`src/rtl/vga_timing_if.sv`:
```
// ---------------------------------------------------------------------------
// vga_timing_if
// Groups the timing outputs of vga_timing into one bundle.
//   pix_en      one-clk pulse per pixel slot
//   x, y        current pixel / line counters (10 bits each)
//   hsync       horizontal sync, active-low, pipeline aligned
//   vsync       vertical sync, active-low, pipeline aligned
//   blank_n     high inside the visible area, pipeline aligned
//   frame_start one-clk pulse when the counters wrap to (0,0)
// master: the timing generator drives the bundle.
// slave : a downstream pixel/RGB stage consumes it.
// ---------------------------------------------------------------------------
interface vga_timing_if;
    logic       pix_en;
    logic [9:0] x;
    logic [9:0] y;
    logic       hsync;
    logic       vsync;
    logic       blank_n;
    logic       frame_start;

    modport master (
        output pix_en, x, y, hsync, vsync, blank_n, frame_start
    );

    modport slave (
        input pix_en, x, y, hsync, vsync, blank_n, frame_start
    );
endinterface

```
`src/rtl/vga_timing.sv`:
```
// ---------------------------------------------------------------------------
// vga_timing
// Free-running VGA raster timing generator. A clock divider produces one
// pix_en pulse every CLK_DIV clk cycles; on each pulse the x/y counters
// advance through an H_TOTAL x V_TOTAL raster. Sync and blank are decoded
// from x/y and delayed by PIPE_DELAY clk cycles so they line up with a
// registered RGB stage downstream.
//
// Ports
//   clk    input   system clock (single clock domain)
//   rst_n  input   asynchronous active-low reset
//   vga    master  timing bundle (pix_en, x, y, hsync, vsync, blank_n,
//                  frame_start)
//
// Parameters
//   HRES/VRES                 visible pixels / lines
//   H_FP/H_SYNC/H_BP          horizontal porch and sync widths (pixels)
//   V_FP/V_SYNC/V_BP          vertical porch and sync widths (lines)
//   CLK_DIV                   clk cycles per pixel, 1..16
//   PIPE_DELAY                clk delay on hsync/vsync/blank_n, 0..7
// H_TOTAL and V_TOTAL must not exceed 1024 (10-bit counters).
// ---------------------------------------------------------------------------
module vga_timing #(
    parameter int HRES       = 640,
    parameter int VRES       = 480,
    parameter int H_FP       = 16,
    parameter int H_SYNC     = 96,
    parameter int H_BP       = 48,
    parameter int V_FP       = 10,
    parameter int V_SYNC     = 2,
    parameter int V_BP       = 33,
    parameter int CLK_DIV    = 2,
    parameter int PIPE_DELAY = 1
) (
    input  logic          clk,
    input  logic          rst_n,
    vga_timing_if.master  vga
);

    localparam int H_TOTAL = HRES + H_FP + H_SYNC + H_BP;
    localparam int V_TOTAL = VRES + V_FP + V_SYNC + V_BP;

    // All compare constants are pre-sized to the counter width.
    localparam logic [9:0] H_MAX    = 10'(H_TOTAL - 1);
    localparam logic [9:0] V_MAX    = 10'(V_TOTAL - 1);
    localparam logic [9:0] H_VIS    = 10'(HRES);
    localparam logic [9:0] V_VIS    = 10'(VRES);
    localparam logic [9:0] HS_START = 10'(HRES + H_FP);
    localparam logic [9:0] HS_END   = 10'(HRES + H_FP + H_SYNC);
    localparam logic [9:0] VS_START = 10'(VRES + V_FP);
    localparam logic [9:0] VS_END   = 10'(VRES + V_FP + V_SYNC);
    localparam logic [3:0] DIV_MAX  = 4'(CLK_DIV - 1);

    logic [3:0] div_cnt;
    logic       pix_en_q;
    logic [9:0] x_q;
    logic [9:0] y_q;
    logic       frame_start_q;
    logic       hs_raw;
    logic       vs_raw;
    logic       bl_raw;
    logic       hsync_d;
    logic       vsync_d;
    logic       blank_d;

    // Pixel-rate divider. pix_en is registered from the terminal count, so
    // the first pulse appears CLK_DIV edges after reset release.
    always_ff @(posedge clk or negedge rst_n) begin
        if (!rst_n) begin
            div_cnt  <= 4'd0;
            pix_en_q <= 1'b0;
        end else begin
            if (div_cnt == DIV_MAX) begin
                div_cnt <= 4'd0;
            end else begin
                div_cnt <= div_cnt + 4'd1;
            end
            pix_en_q <= (div_cnt == DIV_MAX);
        end
    end

    // Raster counters. frame_start is raised on the same edge that wraps
    // (H_MAX, V_MAX) to (0,0), so it is high exactly while the counters
    // first read (0,0); the reset-time (0,0) never produces a pulse.
    always_ff @(posedge clk or negedge rst_n) begin
        if (!rst_n) begin
            x_q           <= 10'd0;
            y_q           <= 10'd0;
            frame_start_q <= 1'b0;
        end else begin
            frame_start_q <= 1'b0;
            if (pix_en_q) begin
                if (x_q == H_MAX) begin
                    x_q <= 10'd0;
                    if (y_q == V_MAX) begin
                        y_q           <= 10'd0;
                        frame_start_q <= 1'b1;
                    end else begin
                        y_q <= y_q + 10'd1;
                    end
                end else begin
                    x_q <= x_q + 10'd1;
                end
            end
        end
    end

    always_comb begin
        hs_raw = !((x_q >= HS_START) && (x_q < HS_END));
        vs_raw = !((y_q >= VS_START) && (y_q < VS_END));
        bl_raw = (x_q < H_VIS) && (y_q < V_VIS);
    end

    generate
        if (PIPE_DELAY == 0) begin : g_no_delay
            // Counters reset to (0,0), which is a visible pixel, so blank
            // is gated by reset to keep blank_n low while rst_n is low.
            assign hsync_d = hs_raw;
            assign vsync_d = vs_raw;
            assign blank_d = bl_raw & rst_n;
        end else begin : g_delay
            logic [PIPE_DELAY-1:0] hs_pipe;
            logic [PIPE_DELAY-1:0] vs_pipe;
            logic [PIPE_DELAY-1:0] bl_pipe;

            // Stage 0 takes the raw decode; each later stage shifts by one.
            always_ff @(posedge clk or negedge rst_n) begin
                if (!rst_n) begin
                    hs_pipe <= '1;
                    vs_pipe <= '1;
                    bl_pipe <= '0;
                end else begin
                    hs_pipe[0] <= hs_raw;
                    vs_pipe[0] <= vs_raw;
                    bl_pipe[0] <= bl_raw;
                    for (int i = 1; i < PIPE_DELAY; i++) begin
                        hs_pipe[i] <= hs_pipe[i-1];
                        vs_pipe[i] <= vs_pipe[i-1];
                        bl_pipe[i] <= bl_pipe[i-1];
                    end
                end
            end

            assign hsync_d = hs_pipe[PIPE_DELAY-1];
            assign vsync_d = vs_pipe[PIPE_DELAY-1];
            assign blank_d = bl_pipe[PIPE_DELAY-1];
        end
    endgenerate

    assign vga.pix_en      = pix_en_q;
    assign vga.x           = x_q;
    assign vga.y           = y_q;
    assign vga.hsync       = hsync_d;
    assign vga.vsync       = vsync_d;
    assign vga.blank_n     = blank_d;
    assign vga.frame_start = frame_start_q;

endmodule

```
`src/flat_wrapper.sv`:
```
// flat-port wrapper written by rule: the top's interface ports become plain ports
module vga_timing_flat 
#(
    parameter int HRES       = 640,
    parameter int VRES       = 480,
    parameter int H_FP       = 16,
    parameter int H_SYNC     = 96,
    parameter int H_BP       = 48,
    parameter int V_FP       = 10,
    parameter int V_SYNC     = 2,
    parameter int V_BP       = 33,
    parameter int CLK_DIV    = 2,
    parameter int PIPE_DELAY = 1
)
  (clk, rst_n, vga_pix_en, vga_x, vga_y, vga_hsync, vga_vsync, vga_blank_n, vga_frame_start);
  vga_timing_if vga_i ();
  input  logic clk;
  input  logic rst_n;
  output wire logic [$bits(vga_i.pix_en)-1:0] vga_pix_en;
  output wire logic [$bits(vga_i.x)-1:0] vga_x;
  output wire logic [$bits(vga_i.y)-1:0] vga_y;
  output wire logic [$bits(vga_i.hsync)-1:0] vga_hsync;
  output wire logic [$bits(vga_i.vsync)-1:0] vga_vsync;
  output wire logic [$bits(vga_i.blank_n)-1:0] vga_blank_n;
  output wire logic [$bits(vga_i.frame_start)-1:0] vga_frame_start;
  assign vga_pix_en = vga_i.pix_en;
  assign vga_x = vga_i.x;
  assign vga_y = vga_i.y;
  assign vga_hsync = vga_i.hsync;
  assign vga_vsync = vga_i.vsync;
  assign vga_blank_n = vga_i.blank_n;
  assign vga_frame_start = vga_i.frame_start;
  vga_timing #(.HRES(HRES), .VRES(VRES), .H_FP(H_FP), .H_SYNC(H_SYNC), .H_BP(H_BP), .V_FP(V_FP), .V_SYNC(V_SYNC), .V_BP(V_BP), .CLK_DIV(CLK_DIV), .PIPE_DELAY(PIPE_DELAY)) u_core (.clk(clk), .rst_n(rst_n), .vga(vga_i));
endmodule
```
`config.mk`:
```
export PLATFORM = ihp-sg13g2
export DESIGN_NAME = vga_timing_flat
export DESIGN_NICKNAME = d
export VERILOG_FILES = /design/src/rtl/vga_timing_if.sv /design/src/rtl/vga_timing.sv /design/src/flat_wrapper.sv
export SDC_FILE = /design/constraint.sdc
export NUM_CORES = 1
export LEC_CHECK = 0
export BUFFER_PORTS_ARGS = -buffer_cell sg13g2_buf_2
export CAP_MARGIN = 20
export CORE_AREA = 18 18 85 88
export DETAILED_ROUTE_END_ITERATION = 10
export DIE_AREA = 0 0 103 106
export PLACE_DENSITY = 0.81
export SKIP_LAST_GASP = 1
export SLEW_MARGIN = 0
export SYNTH_ARGS = -nofsm -noshare
export SYNTH_HDL_FRONTEND = slang
export SYNTH_SLANG_ARGS = --single-unit
export TNS_END_PERCENT = 50
```
`constraint.sdc`:
```
create_clock -name clk -period 2.6 [get_ports clk]
set_clock_uncertainty 0.1 [all_clocks]
set_input_delay 0.39 -clock clk [delete_from_list [all_inputs] [get_ports clk]]
set_output_delay 0.39 -clock clk [all_outputs]
set_load 0.05 [all_outputs]
```
# After elaboration in Yosys (flattened, before gate mapping)
# Cells that the tools add are included.
# Widths: inputs -> output; s select.
# totals
regBits	29
in_bits	2
output_inout_bits	25
# op_classes
n_lt_le_gt_ge	6
n_mux	6
addsub	3
n_eq_ne	3
reduce_logical	6
# op_table
cell	count
$add 10x1->10 const B	2
$eq 10x10->1 const B	2
$lt 10x10->1 const B	2
$lt 10x9->1 const B	2
$mux 10	2
$ge 10x10->1 const B	1
$ge 10x9->1 const B	1
$add 4x1->4 const B	1
$eq 4x1->1 const B	1
$mux 4	1
$logic_and 1x1->1	3
$mux 1	3
$logic_not 1->1	2
$reduce_and 2->1	1

# Depth between registers and ports, before layout
# Gate-level depths: netlist of the first run.
# logic_depth
ltp_word	4
mapped_depth	5

# Worst setup path before layout of the first run
# Ideal clock, no wire load.
# synth_path
path_type	reg2reg
from	register u_core.pix_en_q, in the netlist u_core.vga.pix_en
to	register u_core.y_q[6], in the netlist u_core.vga.y[6]
n_path_buf	0
path_stages_with_launch	5
period_less_slack_ns	1.301
setup_slack_ns	1.299
t_required_ns	2.370
arrival_ns	1.071
path_cell_list	dfrbpq_1 -> and4_1 -> nand4_1 -> nor4_2 -> xor2_1
# synth_between
elab_chain_len	1
# synth_rtl
item	line	rtl
start, declared	vga_timing.sv:55	logic pix_en_q;
start signal, assigned	vga_timing.sv:78	pix_en_q <= (div_cnt == DIV_MAX);
$reduce_and 2->1 (no source line)	--	
end signal, assigned	vga_timing.sv:99	y_q <= y_q + 10'd1;
end, declared	vga_timing.sv:57	logic [9:0] y_q;
# Every way passes these cells.
# A chain may end at the register's enable or synchronous reset.

==> results of run 1 <==
-- worst register-to-register path: cells and delay by family, from the launching register on --
family                 cells  stage delay, ns
AO/OA/AOI/OAI              1            0.08
buffers and inverters      1            0.16
flip-flops                 1            0.25
AND/OR/NAND/NOR            3            0.73
-- layout make-up --
cell class	count	share of cell area [%]
inverter	9	1.70
multi-input combinational	95	35.3
timing repair buffer	34	10.2
clock buffer	9	2.84
sequential	29	49.4
clock inverter	3	0.567
-- cell usage after synthesis --
cell	count	area, sq um
xor2_1	3	43.5
buf_2	2	18.1
a221oi_1	2	29.0
and3_1	2	25.4
buf_8	2	47.2
nand3_1	7	63.5
nand4_1	7	76.2
nor4_1	3	32.7
xnor2_1	12	174
and2_1	4	36.3
nand3b_1	3	38.1
o21ai_1	11	99.8
nand2_1	12	87.1
nor2b_1	1	9.07
nor2_1	5	36.3
inv_1	9	49.0
or2_1	5	45.4
dfrbpq_1	29	1420
and4_1	3	43.5
a21oi_1	5	45.4
or4_1	2	29.0
nor3_1	3	27.2
nor4_2	2	43.5
nand2b_1	1	9.07
nor2_2	2	21.8
-- worst max-delay path by stage --
| stage | start | end | slack, ns | depth (start not counted) |
|---|---|---|---|---|
| 2_1_floorplan | u_core.vga.pix_en$_DFF_PN0_ | u_core.vga.y[6]$_DFFE_PN0P_ | 1.30 | 4 |
| 3_3_place_gp | u_core.vga.x[9]$_DFFE_PN0P_ | u_core.vga.y[8]$_DFFE_PN0P_ | 1.27 | 4 |
| 3_5_place_dp | u_core.vga.pix_en$_DFF_PN0_ | u_core.vga.x[9]$_DFFE_PN0P_ | 1.18 | 5 |
| 4_1_cts | u_core.vga.pix_en$_DFF_PN0_ | u_core.vga.x[9]$_DFFE_PN0P_ | 1.16 | 5 |
| 5_1_grt | u_core.vga.pix_en$_DFF_PN0_ | u_core.vga.x[9]$_DFFE_PN0P_ | 1.07 | 5 |
| 6_report | u_core.vga.pix_en$_DFF_PN0_ | u_core.vga.x[9]$_DFFE_PN0P_ | 1.14 | 5 |
-- metal layers --
layer	vias up	share of wire, %	track usage, %
Metal2	503	55	17.1
Metal1	585	-	-
Metal5	-	0	0
Metal3	33	41	8.41
Metal4	0	4.3	0.420
-- power groups by stage --
| stage | clock network (uW) | logic [uW] | registers [uW] |
|---|---|---|---|
| floorplan | 0 | 0.0141 | 601 |
| detailed placement | 0 | 7.26 | 601 |
| finish | 168 | 7.12 | 592 |
| global route | 191 | 8.12 | 591 |
| CTS | 174 | 7.25 | 592 |
| global placement | 0 | 6.87 | 601 |
-- flip-flops by register name, summed over array words and instances, names as in the netlist --
register and count:
u_core.div_cnt 4, u_core.vga.frame_start 1, u_core.vga.blank_n 1, u_core.vga.x 10, u_core.vga.y 10, u_core.vga.pix_en 1, u_core.vga.vsync 1, u_core.vga.hsync 1
-- kinds of logic (layout without fill, tap and decap cells) --
family / Yosys count / count (layout) / synth area share [%]
and+or+nand+nor: 62 / 62 / 24.5
buffers and inverters: 13 / 55 / 4.48
AOI/OAI and AO/OA: 18 / 18 / 6.83
DFF: 29 / 29 / 55.7
xor gates and xnor gates: 15 / 15 / 8.53
-- stage by stage --
stage	power (uW)	std cells	worst slack (ns)	hold slack [ns]
2_1_floorplan	601	137	1.30	0.160
3_3_place_gp	608	167	1.27	0.186
3_5_place_dp	608	167	1.18	0.198
4_1_cts	774	179	1.16	0.212
5_1_grt	790	179	1.07	0.224
6_report	768	179	1.14	0.214
-- placed cells by master (no fill, tap or decap), types with 7 or more instances in the layout --
cell type   n
buf_1       8
o21ai_1    11
buf_2      35
nand2_1    12
nand3_1     7
inv_1      12
xnor2_1    12
nand4_1     7
dfrbpq_1   29
==> flow_metrics.env, run 1 <==
export IMPL_r2r_cells=5
export IMPL_crit_type="register to register"
export IMPL_cp_cell_sequence="nand4_1 > nor2_2 > buf_1 > and4_1 > a221oi_1"
export IMPL_power_frac_seq_pct=77.1
export IMPL_dpl_instance_area_sq_mm=0.00278
export IMPL_cts_made_buffers=9
export IMPL_dieArea_sq_mm=0.0109
export IMPL_ys_seq_elements=29
export IMPL_cts_hold_fix_buffers=0
export IMPL_start_kind="register"
export IMPL_synth_warnings=1
export IMPL_leakage_uw=0.114
export IMPL_nFillCells=243
export IMPL_fin_area_sq_mm=0.00288
export IMPL_post_synth_cell_area_avg_sq_um=18.6
export IMPL_setup_viol=0
export IMPL_hold_class="register to register"
export IMPL_clk_latency_ns=0.23
export IMPL_required_ns=2.60
export IMPL_fp_dieW_microns=103
export IMPL_final_util_pct=63.4
export IMPL_seqCellArea_sq_mm=0.00142
export IMPL_dp_hpwl_microns=3330
export IMPL_cts_resized=0
export IMPL_fin_crit_sh_pct=56.1
export IMPL_drt_metal2_wl_microns=2410
export IMPL_fmax_ghz=0.686
export IMPL_p_sw_uw=103
export IMPL_ir_drop_v=0.00203
export IMPL_first_pass_iters=4
export IMPL_crit_path_max_fanout=6
export IMPL_area_delta_synth_final_pct=12.8
export IMPL_slowest_delay_ns=0.34
export IMPL_rsz0062_at_grt="no"
export IMPL_diodes=0
export IMPL_layout_min_cycle_time_ns=1.46
export IMPL_grt_max_degree=9
export IMPL_slew_headroom_pct=86.4
export IMPL_rows=18
export IMPL_slew_violations=0
export IMPL_ant_nets=0
export IMPL_core_area_sq_mm=0.00454
export IMPL_cts_setup_buffers=0
export IMPL_clock_sinks=29
export IMPL_max_cap_violations=0
export IMPL_setup_tns_ns=0
export IMPL_fp_dieH_microns=106
export IMPL_min_delay_start="u_core.div_cnt[3]$_DFF_PN0_"
export IMPL_metal4WireLength_microns=191
export IMPL_post_route_drc_count=0
export IMPL_p_int_uw=665
export IMPL_boundaryPins=27
export IMPL_timing_rr_start="u_core.vga.pix_en$_DFF_PN0_"
export IMPL_p_per_area_mw_per_mm2=267
export IMPL_numPortBuffers=26
export IMPL_drive_gt1_share_pct=21.8
export IMPL_nets=180
export IMPL_status="complete, no violations"
export IMPL_tightest_slew_ns=0.342
export IMPL_root_buffer="buf_2"
export IMPL_wl_microns=4420
export IMPL_via_count=1121
export IMPL_synth_area_sq_mm=0.00255
export IMPL_grt_pass1_vias=1110
export IMPL_synth_fp_nets=139
export IMPL_reg2reg_to="u_core.vga.x[9]$_DFFE_PN0P_"
export IMPL_start_util_pct=56.2
export IMPL_worstHoldEndpoint="u_core.vga.pix_en$_DFF_PN0_"
export IMPL_route_detailed_wl_per_inst_microns=24.7
export IMPL_critPathSlowestCell="nand4_1"
export IMPL_yosysUniqueCellTypes=25
export IMPL_cp_end_kind="register"
export IMPL_grt_usage_pct=6.12
export IMPL_route_metal3_wl_microns=1820
export IMPL_fanout_violations=0
export IMPL_synthCells=137
export IMPL_power_frac_comb_pct=0.9
export IMPL_cp_arrival_ns=1.46
export IMPL_hold_violations=0
export IMPL_hold_depth=1
export IMPL_critical_path_top_delay_family="simple AND/OR/NAND/NOR gates"
export IMPL_htree_num_levels=3
export IMPL_grt_overflow=0
export IMPL_reg2reg_slack_ns=1.14
export IMPL_multi_input_area_sq_mm=0.00102
export IMPL_grt_pass1_wl_microns=6930
export IMPL_cts_tree="built"
export IMPL_place_congestion=0.504
export IMPL_drt_iter0_markers=145
export IMPL_tap_cells=0
export IMPL_swShare_pct=13.4
export IMPL_cts_clk_slew_worst_paths_ns=0.05
export IMPL_clockPowerShare_pct=21.9
export IMPL_viasPerCell=6.26
export IMPL_clockBufferDepth=2
export IMPL_seq_area_frac_synth_pct=55.7
export IMPL_antenna_found_initial=0
export IMPL_cp_num_buf_inv=1
(Power assumes the default switching activity.)
==> run 2: changes to the inputs <==
ABC_AREA = 1   (was not set)
CORE_AREA = 18 18 87 90   (was 18 18 85 88)
DIE_AREA = 0 0 105 108   (was 0 0 103 106)
PLACE_DENSITY = 0.76   (was 0.81)
clock period = 1.5 ns   (was 2.6 ns; I/O delays follow)
==> run 2 against run 1 <==
  * Power up 73%
  * Synthesized cell count grew 13%
  * Sequential share of layout area is 0.12 points higher
==> flow_metrics.env, run 2 <==
export IMPL_status="complete, no violations"
export IMPL_p_total_uw=1330
export IMPL_grtUsagemetal3_pct=8.53
export IMPL_root_buffer="buf_2"
export IMPL_clockBufferDepth=2
export IMPL_first_pass_iters=4
export IMPL_layout_min_cycle_time_ns=1.34
export IMPL_boundaryPins=27
export IMPL_drt_iter0_markers=110
export IMPL_hold_violations=0
export IMPL_yosysTopAreaCell="dfrbpq_1"
export IMPL_fp_dieH_microns=108
export IMPL_place_congestion=0.483
export IMPL_crit_type="register to register"
export IMPL_grt_pass1_wl_microns=7140
export IMPL_synth_fp_nets=157
export IMPL_dieArea_sq_mm=0.0113
export IMPL_nets=197
export IMPL_layout_common_cells="buf_2, dfrbpq_1, inv_1"
export IMPL_cts_clk_slew_worst_paths_ns=0.06
export IMPL_cts_setup_buffers=0
export IMPL_p_int_uw=1150
export IMPL_rows=18
export IMPL_grt_overflow=0
export IMPL_ys_seq_elements=29
export IMPL_power_frac_comb_pct=0.9
export IMPL_startpoint="u_core.vga.x[0]$_DFFE_PN0P_"
export IMPL_start_kind="register"
export IMPL_place_ws_ns=0.171
export IMPL_fanout_violations=0
export IMPL_synthCells=155
export IMPL_viasPerCell=5.71
export IMPL_fmax_ghz=0.749
export IMPL_cts_made_buffers=9
export IMPL_synth_most_common_cell="dfrbpq_1"
export IMPL_post_route_drc_count=0
export IMPL_diodes=0
export IMPL_clock_sinks=29
export IMPL_grt_pass1_vias=1144
export IMPL_max_cap_violations=0
export IMPL_cts_resized=0
export IMPL_route_detailed_wl_per_inst_microns=21.8
export IMPL_synth_ff_type="dfrbpq_1"
export IMPL_cp_cell_sequence="nand2_1 > inv_2 > nand3_1 > nor2_1 > nand3_1 > inv_1 > nand3_1 > nand2_1"
export IMPL_synth_warnings=1
export IMPL_htree_num_levels=3
export IMPL_cts_tree="built"
export IMPL_busiest_layer="Metal2"
export IMPL_p_per_area_mw_per_mm2=464
export IMPL_yosysUniqueCellTypes=23
export IMPL_dp_hpwl_microns=3410
export IMPL_clk_latency_ns=0.24
export IMPL_power_frac_seq_pct=77.1
export IMPL_ant_nets=0
export IMPL_crit_path_max_fanout=7
export IMPL_setup_viol=0
export IMPL_cts_hold_fix_buffers=0
export IMPL_via_count=1120
export IMPL_drive_gt1_share_pct=21.9
export IMPL_crit_top_cell="nand3_1"
export IMPL_rsz0062_at_grt="no"
export IMPL_post_synth_cell_area_avg_sq_um=16.2
export IMPL_grt_usage_pct=5.84
export IMPL_slew_violations=0
export IMPL_leakage_uw=0.126
export IMPL_slowest_delay_ns=0.26
export IMPL_numPortBuffers=26
export IMPL_nFillCells=246
export IMPL_setup_slack_ns=0.164
export IMPL_tightest_slew_ns=0.275
export IMPL_wl_microns=4280
export IMPL_grt_max_degree=9
export IMPL_cp_end_kind="register"
export IMPL_core_area_sq_mm=0.00467
export IMPL_ir_drop_v=0.00305
export IMPL_cp_arrival_ns=1.35
export IMPL_seq_area_frac_synth_pct=56.5
export IMPL_use_metal2_pct=15.5
export IMPL_slew_headroom_pct=89.0
export IMPL_setup_tns_ns=0
export IMPL_synth_area_sq_mm=0.00252
export IMPL_synth_top_area_share_pct=56.5
export IMPL_hold_class="primary input to async pin"
export IMPL_start_util_pct=53.9
export IMPL_fp_dieW_microns=105
export IMPL_synthTopCellsByArea="dfrbpq_1, nand2_1, xnor2_1, inv_1, nor2_1"
export IMPL_critPathSlowestCell="nand3_1"
export IMPL_area_delta_synth_final_pct=14.1
export IMPL_final_common_cell="buf_2"
export IMPL_tap_cells=0
export IMPL_fin_crit_sh_pct=89.1
export IMPL_fin_area_sq_mm=0.00287
export IMPL_yosys_top_cells_count="dfrbpq_1, nand2_1, inv_1"
export IMPL_timing_rr_start="u_core.vga.x[0]$_DFFE_PN0P_"
export IMPL_dpl_instance_area_sq_mm=0.00277
export IMPL_clockPowerShare_pct=22.0
export IMPL_swShare_pct=13.5
export IMPL_antenna_found_initial=0
export IMPL_required_ns=1.52
export IMPL_p_sw_uw=180
export IMPL_metal4_usage_pct=0
## run 2: cell count changes after synthesis, sizes merged, moves of 4 or more
cell   before  now
o21ai      11    5
nand2      12   25
or2         5    0
nor2        7   16
nand3       7   12
nor3        3    7
nand4       7    2
inv         9   24
nor2b       1    7
## run 2: area by class of cell
cell class	count	area [sq um]	area share, %
multi-input cells	101	943	32.9
clock buffers	9	81.6	2.84
flip-flops and latches	29	1420	49.5
clock inverters	3	16.3	0.569
inverters	24	143	4.99
repair buffers	30	265	9.23
## run 2: power groups by stage
stage,Sequential (uW),Combinational [uW],Clock [uW]
final,1030,12.2,293
after global routing,1020,13.7,337
after CTS,1030,12.5,299
after detailed placement,1040,12.5,0
after global placement,1040,12.2,0
after floorplan,1040,0.0132,0
## run 2: cell families after synthesis
| kind of cell | after synthesis | share of synthesized area (%) |
|---|---|---|
| simple gates | 76 | 25.9 |
| flops | 29 | 56.5 |
| buf+inv | 25 | 6.06 |
| compound gates | 13 | 4.69 |
| xor+xnor | 12 | 6.92 |
## run 2: critical path, delay by kind of cell (launching register included)
| family | cells | cell delay (ns) |
|---|---|---|
| and+or+nand+nor | 6 | 0.70 |
| DFF | 1 | 0.24 |
| buffers and inverters | 2 | 0.18 |
## run 2: per-layer routing
metal,vias to the layer above,wire (microns)
Metal5,-,0
Metal4,0,238
Metal3,39,1710
Metal2,482,2340
Metal1,599,-
## run 2: worst paths after layout
kind | to | slack [ns] | cells past startpoint
worst max-delay path | u_core.vga.y[9]$_DFFE_PN0P_ | 0.16 | 8
worst min-delay path | u_core.vga.y[8]$_DFFE_PN0P_ | 0.12 | 1
worst max register to register | u_core.vga.y[9]$_DFFE_PN0P_ | 0.16 | 8
worst min register to register | u_core.vga.pix_en$_DFF_PN0_ | 0.18 | 1
max in group asynchronous | u_core.div_cnt[0]$_DFF_PN0_ | 0.89 | 2
min in group clk | u_core.vga.pix_en$_DFF_PN0_ | 0.18 | 1
## run 2: through the flow
stage | hold WS [ns] | instances | util (%)
floorplan | 0.148 | 155 | -
global placement | 0.163 | 184 | 59.4
detailed placement | 0.173 | 184 | 59.4
CTS | 0.116 | 196 | 61.5
global route | 0.0958 | 196 | 61.5
finish | 0.115 | 196 | 61.5
==> run 3: changes to the inputs <==
BUFFER_PORTS_ARGS = not set   (was -buffer_cell sg13g2_buf_2)
CORE_AREA = 18 18 84 87   (was 18 18 87 90)
CTS_CLUSTER_SIZE = 5   (was not set)
DIE_AREA = 0 0 102 105   (was 0 0 105 108)
DONT_BUFFER_PORTS = 1   (was not set)
PLACE_DENSITY = 0.75   (was 0.76)
SKIP_LAST_GASP = not set   (was 1)
==> run 3 against run 2 <==
  * Power is 1.0% higher
  * Via count is 1.2% lower
  * Worst hold slack better by 0.066 ns
  * Sequential share of layout area is 0.89 points higher
  * Global-route usage is 0.11 points higher
  * Critical path type unchanged
==> flow_metrics.env, run 3 (same netlist as run 2, synthesis figures left out) <==
export IMPL_place_inst=175
export IMPL_final_common_cell="dfrbpq_1"
export IMPL_slew_headroom_pct=88.0
export IMPL_grt_usage_pct=5.95
export IMPL_core_area_sq_mm=0.00447
export IMPL_endpoint="u_core.vga.y[4]$_DFFE_PN0P_"
export IMPL_required_ns=1.52
export IMPL_ir_drop_v=0.00280
export IMPL_htree_num_levels=3
export IMPL_instances_no_fill=193
export IMPL_fp_dieW_microns=102
export IMPL_slew_violations=0
export IMPL_startpoint="u_core.vga.pix_en$_DFF_PN0_"
export IMPL_cts_tree="built"
export IMPL_layout_min_cycle_time_ns=1.26
export IMPL_clock_sinks=29
export IMPL_p_per_area_mw_per_mm2=477
export IMPL_numPortBuffers=0
export IMPL_setup_tns_ns=0
export IMPL_rows=18
export IMPL_rsz0062_at_grt="no"
export IMPL_cts_setup_buffers=0
export IMPL_ant_nets=0
export IMPL_area_delta_synth_final_pct=12.0
export IMPL_grt_overflow=0
export IMPL_crit_path_max_fanout=7
export IMPL_cp_arrival_ns=1.28
export IMPL_grt_pass1_vias=1101
export IMPL_post_route_drc_count=0
export IMPL_nets=194
export IMPL_clk_latency_ns=0.23
export IMPL_place_congestion=0.470
export IMPL_cts_clk_slew_worst_paths_ns=0.05
export IMPL_start_util_pct=56.2
export IMPL_max_cap_violations=0
export IMPL_timing_rr_start="u_core.vga.pix_en$_DFF_PN0_"
export IMPL_dieArea_sq_mm=0.0107
export IMPL_grt_pass1_wl_microns=6770
export IMPL_boundaryPins=27
export IMPL_cp_end_kind="register"
export IMPL_crit_type="register to register"
export IMPL_start_kind="register"
export IMPL_fp_dieH_microns=105
export IMPL_drive_gt1_share_pct=8.81
export IMPL_tightest_slew_ns=0.300
export IMPL_wl_microns=4170
export IMPL_diodes=0
export IMPL_setup_viol=0
export IMPL_grt_max_degree=16
export IMPL_via_count=1107
export IMPL_route_detailed_wl_per_inst_microns=21.6
export IMPL_clockBufferDepth=2
export IMPL_viasPerCell=5.74
export IMPL_reg2reg_slack_ns=0.24
export IMPL_antenna_found_initial=0
export IMPL_fanout_violations=0
export IMPL_drt_iter0_markers=70
export IMPL_dp_hpwl_microns=3050
export IMPL_hold_class="register to register"
export IMPL_cts_made_buffers=9
export IMPL_fin_crit_sh_pct=84.1
export IMPL_r2r_cells=4
export IMPL_layout_common_cells="dfrbpq_1, buf_1, inv_1"
export IMPL_cts_resized=0
export IMPL_reg2reg_to="u_core.vga.y[4]$_DFFE_PN0P_"
export IMPL_root_buffer="buf_2"
export IMPL_tap_cells=0
export IMPL_leakage_uw=0.114
export IMPL_fmax_ghz=0.793
export IMPL_status="complete, no violations"
export IMPL_first_pass_iters=4
export IMPL_hold_violations=0
[run 3: cell count changes in the layout (fill, tap and decap cells not counted), sizes merged]
cell	previous run	this run
buf	39	34
dlygate4sd3	0	2
[run 3: worst min path at each step]
stage,from,to,cells after the start
floorplan,u_core.div_cnt[0]$_DFF_PN0_,u_core.div_cnt[0]$_DFF_PN0_,1
global placement,u_core.div_cnt[0]$_DFF_PN0_,u_core.div_cnt[0]$_DFF_PN0_,1
detailed placement,u_core.div_cnt[1]$_DFF_PN0_,u_core.vga.pix_en$_DFF_PN0_,1
CTS,u_core.div_cnt[1]$_DFF_PN0_,u_core.vga.pix_en$_DFF_PN0_,1
global route,u_core.div_cnt[1]$_DFF_PN0_,u_core.vga.pix_en$_DFF_PN0_,1
finish,u_core.div_cnt[1]$_DFF_PN0_,u_core.vga.pix_en$_DFF_PN0_,1
[run 3: final cells by class]
class | instances | area [sq um]
clock buffer | 9 | 81.6
clock inverter | 3 | 16.3
fill | 236 | 1650
inverter | 24 | 143
multi-input combinational | 101 | 943
sequential | 29 | 1420
timing repair buffer | 27 | 214
[run 3: worst max-delay path, cell delays in order (launching register included)]
cell,delay [ns]
dfrbpq_1,0.21
buf_1,0.27
nand3_1,0.32
o21ai_1,0.17
nand2_1,0.07
[run 3: metrics by stage]
| step | hold WS [ns] | power, uW | util [%] | cell area (sq um) | worst slack, ns |
|---|---|---|---|---|---|
| 6_report | 0.181 | 1350 | 63.0 | 2820 | 0.238 |
| 5_1_grt | 0.197 | 1380 | 63.0 | 2820 | 0.111 |
| 4_1_cts | 0.182 | 1350 | 62.4 | 2790 | 0.237 |
| 3_5_place_dp | 0.171 | 1040 | 59.4 | 2660 | 0.249 |
| 3_3_place_gp | 0.162 | 1040 | 59.4 | 2660 | 0.324 |
| 2_1_floorplan | 0.148 | 1040 | - | 2520 | 0.276 |
[run 3: layer usage]
metal   global-route usage [%]  wire, microns
Metal5                       0              0
Metal4                   0.236            105
Metal3                    8.48           1720
Metal2                    16.3           2350
[run 3: power by group]
part	switching (uW)	internal, uW
Sequential	0	1030
Clock	182	123
Combinational	10.7	4.40
Total	192	1150
[run 3: timing repair]
item                       in CTS  in global routing
setup endpoints to repair       0                  0
hold buffers                    2                  0
hold endpoints to repair       15                  0
